[src/rtl/branch_target_predictor.sv]
// Fully-associative branch target buffer with per-entry saturating direction counters,
// EX-stage mispredict detection and saturating hit/branch/mispredict statistics.
module branch_target_predictor #(
    parameter int ENTRIES   = 8,
    parameter int PC_BITS   = 32,
    parameter int CNT_BITS  = 2,
    parameter int STAT_BITS = 32
) (
    input  logic                 clk,
    input  logic                 rst,
    input  logic                 en,
    input  logic                 flush,
    input  logic                 lk_valid,
    input  logic [PC_BITS-1:0]   lk_pc,
    output logic                 lk_hit,
    output logic                 lk_pred_taken,
    output logic [PC_BITS-1:0]   lk_pred_pc,
    input  logic                 upd_valid,
    input  logic [PC_BITS-1:0]   upd_pc,
    input  logic                 upd_taken,
    input  logic [PC_BITS-1:0]   upd_target,
    input  logic                 upd_pred_taken,
    input  logic [PC_BITS-1:0]   upd_pred_pc,
    output logic                 mispredict,
    output logic [PC_BITS-1:0]   redirect_pc,
    output logic [STAT_BITS-1:0] hit_cnt,
    output logic [STAT_BITS-1:0] branch_cnt,
    output logic [STAT_BITS-1:0] mispredict_cnt
);

    localparam int IDX_BITS = $clog2(ENTRIES);
    localparam int TAG_BITS = PC_BITS - 2;
    localparam logic [CNT_BITS-1:0]  CNT_RESET = CNT_BITS'((2 ** (CNT_BITS - 1)) - 1);
    localparam logic [CNT_BITS-1:0]  CNT_ALLOC = CNT_BITS'(2 ** (CNT_BITS - 1));
    localparam logic [CNT_BITS-1:0]  CNT_MAX   = {CNT_BITS{1'b1}};
    localparam logic [CNT_BITS-1:0]  CNT_MIN   = {CNT_BITS{1'b0}};
    localparam logic [STAT_BITS-1:0] STAT_MAX  = {STAT_BITS{1'b1}};
    localparam logic [PC_BITS-1:0]   PC_STEP   = PC_BITS'(4);

    logic [ENTRIES-1:0]  valid_r;
    logic [TAG_BITS-1:0] tag_r    [ENTRIES];
    logic [PC_BITS-1:0]  target_r [ENTRIES];
    logic [CNT_BITS-1:0] cnt_r    [ENTRIES];
    logic [IDX_BITS-1:0] ptr_r;

    logic                lk_match_s;
    logic [IDX_BITS-1:0] lk_idx_s;
    logic                upd_match_s;
    logic [IDX_BITS-1:0] upd_idx_s;
    logic                free_found_s;
    logic [IDX_BITS-1:0] free_idx_s;
    logic [IDX_BITS-1:0] alloc_idx_s;
    logic [PC_BITS-1:0]  correct_pc_s;
    logic                unused_s;

    function automatic logic [CNT_BITS-1:0] cnt_next(input logic [CNT_BITS-1:0] cnt,
                                                     input logic taken);
        if (taken && (cnt != CNT_MAX)) begin
            cnt_next = cnt + CNT_BITS'(1);
        end else if (!taken && (cnt != CNT_MIN)) begin
            cnt_next = cnt - CNT_BITS'(1);
        end else begin
            cnt_next = cnt;
        end
    endfunction

    function automatic logic [STAT_BITS-1:0] stat_inc(input logic [STAT_BITS-1:0] val,
                                                      input logic inc);
        if (inc && (val != STAT_MAX)) begin
            stat_inc = val + STAT_BITS'(1);
        end else begin
            stat_inc = val;
        end
    endfunction

    // Byte offsets and the carried prediction bit do not influence the table.
    assign unused_s = ^{lk_pc[1:0], upd_pc[1:0], upd_pred_taken};

    // Associative search for the lookup and update ports plus free-slot selection.
    always_comb begin
        lk_match_s   = 1'b0;
        lk_idx_s     = '0;
        upd_match_s  = 1'b0;
        upd_idx_s    = '0;
        free_found_s = 1'b0;
        free_idx_s   = '0;
        for (int i = 0; i < ENTRIES; i++) begin
            if (valid_r[i] && (tag_r[i] == lk_pc[PC_BITS-1:2])) begin
                lk_match_s = 1'b1;
                lk_idx_s   = IDX_BITS'(i);
            end else begin
                lk_match_s = lk_match_s;
            end
            if (valid_r[i] && (tag_r[i] == upd_pc[PC_BITS-1:2])) begin
                upd_match_s = 1'b1;
                upd_idx_s   = IDX_BITS'(i);
            end else begin
                upd_match_s = upd_match_s;
            end
        end
        // Walk downward so the lowest-index invalid entry is the one kept.
        for (int i = ENTRIES - 1; i >= 0; i--) begin
            if (!valid_r[i]) begin
                free_found_s = 1'b1;
                free_idx_s   = IDX_BITS'(i);
            end else begin
                free_found_s = free_found_s;
            end
        end
        alloc_idx_s = free_found_s ? free_idx_s : ptr_r;
    end

    // Zero-latency prediction and EX-stage mispredict resolution.
    always_comb begin
        lk_hit        = lk_valid & lk_match_s;
        lk_pred_taken = lk_hit & cnt_r[lk_idx_s][CNT_BITS-1];
        lk_pred_pc    = lk_pred_taken ? target_r[lk_idx_s] : (lk_pc + PC_STEP);
        correct_pc_s  = upd_taken ? upd_target : (upd_pc + PC_STEP);
        mispredict    = upd_valid & (correct_pc_s != upd_pred_pc);
        redirect_pc   = correct_pc_s;
    end

    // Table state: training on match, allocation on taken miss, bulk invalidation on flush.
    always_ff @(posedge clk) begin
        if (rst) begin
            valid_r <= '0;
            ptr_r   <= '0;
            for (int i = 0; i < ENTRIES; i++) begin
                tag_r[i]    <= '0;
                target_r[i] <= '0;
                cnt_r[i]    <= CNT_RESET;
            end
        end else if (en) begin
            if (flush) begin
                valid_r <= '0;
            end else if (upd_valid) begin
                if (upd_match_s) begin
                    cnt_r[upd_idx_s] <= cnt_next(cnt_r[upd_idx_s], upd_taken);
                    if (upd_taken) begin
                        target_r[upd_idx_s] <= upd_target;
                    end
                end else if (upd_taken) begin
                    valid_r[alloc_idx_s]  <= 1'b1;
                    tag_r[alloc_idx_s]    <= upd_pc[PC_BITS-1:2];
                    target_r[alloc_idx_s] <= upd_target;
                    cnt_r[alloc_idx_s]    <= CNT_ALLOC;
                    if (!free_found_s) begin
                        ptr_r <= ptr_r + IDX_BITS'(1);
                    end
                end
            end
        end
    end

    // Saturating statistics; a flushed update still counts.
    always_ff @(posedge clk) begin
        if (rst) begin
            hit_cnt        <= '0;
            branch_cnt     <= '0;
            mispredict_cnt <= '0;
        end else if (en) begin
            hit_cnt        <= stat_inc(hit_cnt, lk_hit);
            branch_cnt     <= stat_inc(branch_cnt, upd_valid);
            mispredict_cnt <= stat_inc(mispredict_cnt, mispredict);
        end
    end

endmodule

[config.mk]
export PLATFORM = asap7
export DESIGN_NAME = branch_target_predictor
export DESIGN_NICKNAME = d
export VERILOG_FILES = /design/src/rtl/branch_target_predictor.sv
export SDC_FILE = /design/constraint.sdc
export NUM_CORES = 2
export LEC_CHECK = 0
export BUFFER_PORTS_ARGS = -buffer_cell BUFx4_ASAP7_75t_R
export CAP_MARGIN = 20
export CORE_ASPECT_RATIO = 1.25
export CORE_MARGIN = 3
export CORE_UTILIZATION = 62
export CORNER = TC
export CTS_CLUSTER_SIZE = 12
export DETAILED_ROUTE_END_ITERATION = 12
export PLACE_DENSITY = 0.95
export SETUP_SLACK_MARGIN = 30.0
export SYNTH_ARGS = -nofsm -noshare
export SYNTH_HDL_FRONTEND = slang
export SYNTH_SLANG_ARGS = --single-unit
export TNS_END_PERCENT = 30
[constraint.sdc]
# times in ps, capacitances in fF
create_clock -name clk -period 1054 [get_ports clk]
set_input_delay 210.8 -clock clk [delete_from_list [all_inputs] [get_ports clk]]
set_output_delay 210.8 -clock clk [all_outputs]
set_load 5 [all_outputs]
# Yosys cells after proc, flatten, opt, wreduce, memory -nomap -nowiden
# Memories as Yosys holds them, arrays and structs flattened.
# Index checks and enable logic that the tools add are counted.
dict set report word_totals {
  reg_bits 107
  latchBits 0
  ram_bits 512
  mem_bits_ro 0
  input_bits 136
  out_inout_bits 163
  elab_cells 181
  n_memories 3
}
# name words word_bits read_ports rd_ports_with_merged_regs write_ports line
set mem_list {}
lappend mem_list {target_r 8 32 1 0 8 42} ;# logic [PC_BITS-1:0] target_r [ENTRIES];
lappend mem_list {tag_r 8 30 8 0 8 41} ;# logic [TAG_BITS-1:0] tag_r [ENTRIES];
lappend mem_list {cnt_r 8 2 2 0 8 43} ;# logic [CNT_BITS-1:0] cnt_r [ENTRIES];
dict set report classes {
  add_sub_neg 8
  multipliers 0
  div_mod_pow 0
  magnitude_cmp 2
  eq_ne 22
  shifts 0
  n_mux 98
  bitwise_logic 7
  reduce_logical 36
}
# operator count
set ops {}
lappend ops {{30-bit == test} 16}
lappend ops {{32-bit 2-to-1 mux} 4}
lappend ops {{32-bit by 1-bit adder with 32-bit output, second input constant} 3}
lappend ops {{32-bit inequality test, second input constant} 3}
lappend ops {{3-bit 2-to-1 mux} 26}
lappend ops {{32-bit by 3-bit adder with 32-bit output, second input constant} 2}
lappend ops {{32-bit OR reduction} 2}
lappend ops {{1-bit 2-to-1 mux} 53}
lappend ops {{8-bit 2-to-1 mux} 4}
lappend ops {{32-bit inequality test} 1}
lappend ops {{30-bit 2-to-1 mux} 1}
lappend ops {{30-bit OR reduction} 1}
lappend ops {{1-bit logical AND} 22}
lappend ops {{2-bit 2-to-1 mux} 9}
lappend ops {{8-bit OR} 1}
lappend ops {{2-bit AND reduction} 3}
lappend ops {{6-bit AND reduction} 1}
lappend ops {{2-bit nonzero test} 3}
lappend ops {{3-bit by 4-bit less-than comparator with 1-bit output, second input constant} 1}
lappend ops {{2-bit inequality test, second input constant} 2}
lappend ops {{4-bit AND reduction} 1}
lappend ops {{2-bit OR reduction} 2}
lappend ops {{3-bit by 1-bit adder with 3-bit output, second input constant} 1}
lappend ops {{1-bit bitwise AND} 3}
lappend ops {{6 further kinds} 8}

# Longest topological paths before layout
# An unclocked memory read counts as a cell.
dict set report depth {
  word_depth 22
  mapped_depth 17
  mapped_depth_nobuf 12
}

# Worst setup path after synthesis
# Ideal clock, no wire load.
dict set report synth_path {
  path_type {input port to output port}
  startpoint {input port lk_pc[2]}
  endpoint {output port lk_pred_pc[31]}
  arrival_time_ps 703.7
  required_time_ps 843.2
  path_slack_ps 139.5
  cell_stages 14
  n_path_buf 2
  cell_sequence {BUFx2 -> BUFx3 -> AND5x1 -> AND5x1 -> AND4x1 -> AND3x1 -> AND4x1 -> AND4x1 -> AND4x1 -> AND2x2 -> AND3x1 -> AND2x2 -> XNOR2x2 -> OA21x2}
}
dict set report synth_via {
  elab_chain_cells 13
  word_cells_on_any_way 37
  classes_between {add/sub (1); eq/ne (8); mux (16); bitwise (2); reduce/logical (8); memory (2)}
}
# element line
set synth_lines {}
lappend synth_lines {{from (decl)} 14} ;# input logic [PC_BITS-1:0] lk_pc,
lappend synth_lines {{branches (longest 12 deep; another with memory read 8 x 2 bit)} -}
lappend synth_lines {{32-bit 2-to-1 mux (*)} 117} ;# lk_pred_pc = lk_pred_taken ? target_r[lk_idx_s] : (lk_pc + PC_STEP);
lappend synth_lines {{to (decl)} 17} ;# output logic [PC_BITS-1:0] lk_pred_pc,
# Every way passes the cells marked *.

# Worst setup path in the final report
dict set report layout_path {
  startpoint {input port lk_pc[6]}
  endpoint {output port lk_pred_pc[18]}
}
# The elaborated chain is that of the path after synthesis.

==> flow_summary.yaml <==
run_status:
  status: "complete, but fails checks"
  violations: "slew limit"
synthesis:
  synth.avg_cell_area_um2: 0.128
  synth_fp_nets: 4609
  async_reset_ff_share_pct: 0
  synth_area_um2: 570
  synth_seq_cells: 619
  ys_warn_count: 1
  synth_cells: 4473
  synthFlopType: "DFFHQNx1"
  ys_seq_area_share_pct: 31.6
  ys_types: 52
sta:
  period_share_pct: 95.8
  period_minus_slack_ps: 1010
  fmax_mhz: 990
  rsz0062_at_grt: "no"
  setup_viol_count_final: 0
  hold_viol_final: 0
  drv_slew: 58
  relSlewSlack_pct: -13.2
  skew_ps: 13.4
  tightest_slew_ps: 362
  tns_ps: 0
clocking:
  clk_latency_ps: 110
  cts.clk_slew.worst_paths_ps: 13
  htree_levels: 2
  cts_setup_buffers: 0
  cts.sink_count: 619
  ctsHoldBuffers: 0
  clockBufferDepth: 3
  cts_resized: 0
  cts_tree: "built"
  cts-root-buf: "BUFx8"
  numCtsBuffers: 57
place:
  placed_cells: 4722
  port_buffers: 297
  gp_congestion: 0.667
  placed_cell_area_um2: 585
  place_hpwl_um: 11400
drt:
  vias: 45100
  wl_m4_um: 3490
  avgRoutedWirePerCell_um: 3.43
  ant_nets: 0
  wl_m2_um: 4320
  vias_per_cell: 9.43
  wl_um: 16400
  post-route-drc-count: 0
  initialDrtViolationCount: 1350
  first_pass_iters: 6
  wl_m3_um: 7440
floorplan:
  die_w_um: 33.1
  die_h_um: 39.9
  ios: 299
  core-area_um2: 906
  rows: 124
  dieArea_um2: 1320
  start_util_pct: 63.0
cells_and_area:
  num_antenna_cells: 0
  area_delta_synth_final_pct: 5.95
  final_area_um2: 604
  fin_cells: 4784
  final_nets: 4607
  drive_above_1_share_pct: 36.4
critical_path:
  critPathMaxFanout: 33
  arrival_ps: 799
  reg2regPathDepth: 14
  cp.required_ps: 843
  start_kind: "input port"
  end_kind: "output pin"
  worst-setup-path-type: "in -> out"
power_and_ir_drop:
  p_leak_nw: 591
  peakVddDrop_uv: 2830
  powerDensity_nw_per_um2: 2560
global_routing:
  grt_overflow: 0
  grt_pass1_vias: 40000
  grt_first_pass_wirelength_um: 23400
  track_usage_pct: 14.0
  grt_max_degree: 210
min_path:
  hold_path_class: "reg -> reg"
  hold_path_depth: 1
run:
  cap_viol_max_count: 0
[final timing paths]
kind                                                       from                         endpoint  slack (ps)
worst max-delay path                                   lk_pc[6]                   lk_pred_pc[18]          44
worst min-delay path            mispredict_cnt[23]$_SDFFE_PP0P_  mispredict_cnt[23]$_SDFFE_PP0P_          57
worst max register to register        tag_r[6][8]$_SDFFCE_PN0P_    target_r[5][16]$_SDFFCE_PN0P_         344
worst min register to register  mispredict_cnt[23]$_SDFFE_PP0P_  mispredict_cnt[23]$_SDFFE_PP0P_          57
[flip-flops by register name, summed over array words and instances (netlist names)]
register and cells:
valid_r 8, ptr_r 3, target_r 256, tag_r 240
cnt_r 16, mispredict_cnt 32, branch_cnt 32, hit_cnt 32
[worst max-delay path, stage by stage]
cell	delay (ps)
BUFx4	39
INVx1	57
AO22x1	41
OR5x1	45
OR4x1	52
OA31x2	32
OAI21x1	24
NAND2x1	26
BUFx6f	34
BUFx6f	44
OR3x1	40
OA211x2	37
NOR2x1	13
AO21x1	26
BUFx4	34
[cells by family (layout without fill, tap and decap cells)]
logic type | count (synthesis) | in the layout | synth area share [%]
flip-flops | 619 | 619 | 31.6
AO/OA/AOI/OAI | 1364 | 1364 | 27.2
AND/OR/NAND/NOR | 1272 | 1272 | 21.6
buffers and inverters | 832 | 832 | 8.71
XOR/XNOR | 385 | 385 | 10.8
adder cells (fa/ha/maj) | 1 | 1 | 0.0230
[per-layer routing]
| layer | up-vias | part of all wire [%] | GRT usage [%] |
|---|---|---|---|
| M3 | 4937 | 45 | 27.2 |
| M5 | 66 | 6.5 | 5.31 |
| M7 | - | 0.10 | 0.0914 |
| M4 | 972 | 21 | 7.60 |
| M2 | 23300 | 26 | 28.3 |
| M6 | 8 | 0.45 | 0 |
| M1 | 15800 | - | - |
[cell usage after synthesis (11+ instances only)]
| cell type | instances | area share (%) |
|---|---|---|
| INVx1 | 419 | 3.2 |
| OR4x1 | 126 | 2.3 |
| AO21x1 | 185 | 2.8 |
| OA22x2 | 19 | 0.49 |
| OA21x2 | 320 | 5.7 |
| OR2x2 | 55 | 0.84 |
| NOR3x1 | 45 | 1.3 |
| AND3x1 | 113 | 1.7 |
| BUFx2 | 360 | 4.6 |
| AOI21x1 | 37 | 0.76 |
| OA211x2 | 114 | 2.3 |
| AO221x1 | 15 | 0.38 |
| XOR2x2 | 154 | 4.3 |
| BUFx3 | 40 | 0.61 |
| AND5x1 | 34 | 0.70 |
| NOR2x1 | 146 | 2.2 |
| AO32x1 | 214 | 4.4 |
| AND4x1 | 68 | 1.2 |
| XNOR2x2 | 230 | 6.5 |
| AND2x2 | 277 | 4.2 |
| NAND3x1 | 11 | 0.31 |
| NAND2x1 | 137 | 2.1 |
| OAI22x1 | 37 | 0.95 |
| AOI22x1 | 16 | 0.41 |
| OR3x1 | 167 | 2.6 |
| DFFHQNx1 | 619 | 32 |
| AO22x1 | 63 | 1.4 |
| OAI21x1 | 309 | 6.3 |
| OR5x1 | 77 | 1.6 |
[stage by stage]
| step | total power (W) | hold slack [ps] | worst slack [ps] | util [%] |
|---|---|---|---|---|
| after floorplan | 0.000876 | 54.0 | 139 | - |
| after global placement | 0.000917 | 56.1 | 75.2 | 64.6 |
| after detailed placement | 0.000919 | 56.2 | 69.6 | 64.6 |
| after CTS | 0.00154 | 57.1 | 68.6 | 66.7 |
| after global routing | 0.00157 | 59.3 | 42.3 | 66.7 |
| final | 0.00155 | 56.7 | 44.4 | 66.7 |
[cells in the final DEF, fill, tap and decap left out, drive strengths merged, types with 77 or more instances in the layout]
cell type / netlist / layout
AND2: 277 / 277
AO32: 214 / 214
OAI21: 309 / 309
DFFHQN: 619 / 619
BUF: 412 / 410
OR5: 77 / 77
INV: 420 / 420
OR4: 126 / 126
OA21: 320 / 320
AND3: 114 / 114
OA211: 114 / 114
XNOR2: 231 / 231
OR3: 168 / 168
NAND2: 144 / 144
AO21: 185 / 185
NOR2: 146 / 146
XOR2: 154 / 154
[layout make-up]
cell class | count | area, um2
Multi-Input combinational cell | 3022 | 340
Fill cell | 3822 | 301
Sequential cell | 619 | 181
Timing Repair Buffer | 351 | 37.0
Inverter | 420 | 18.4
Clock buffer | 59 | 18.3
Tap cell | 311 | 9.07
Clock inverter | 2 | 0.816
[power breakdown]
group / total (W) / switching [W] / leakage, nW / internal (W)
combinational: 0.000196 / 0.000111 / 426 / 0.0000844
sequential: 0.000710 / 0.00000373 / 135 / 0.000706
clock: 0.000643 / 0.000271 / 29.7 / 0.000372
total: 0.00155 / 0.000385 / 591 / 0.00116
Power figures use the tool's default switching activity.
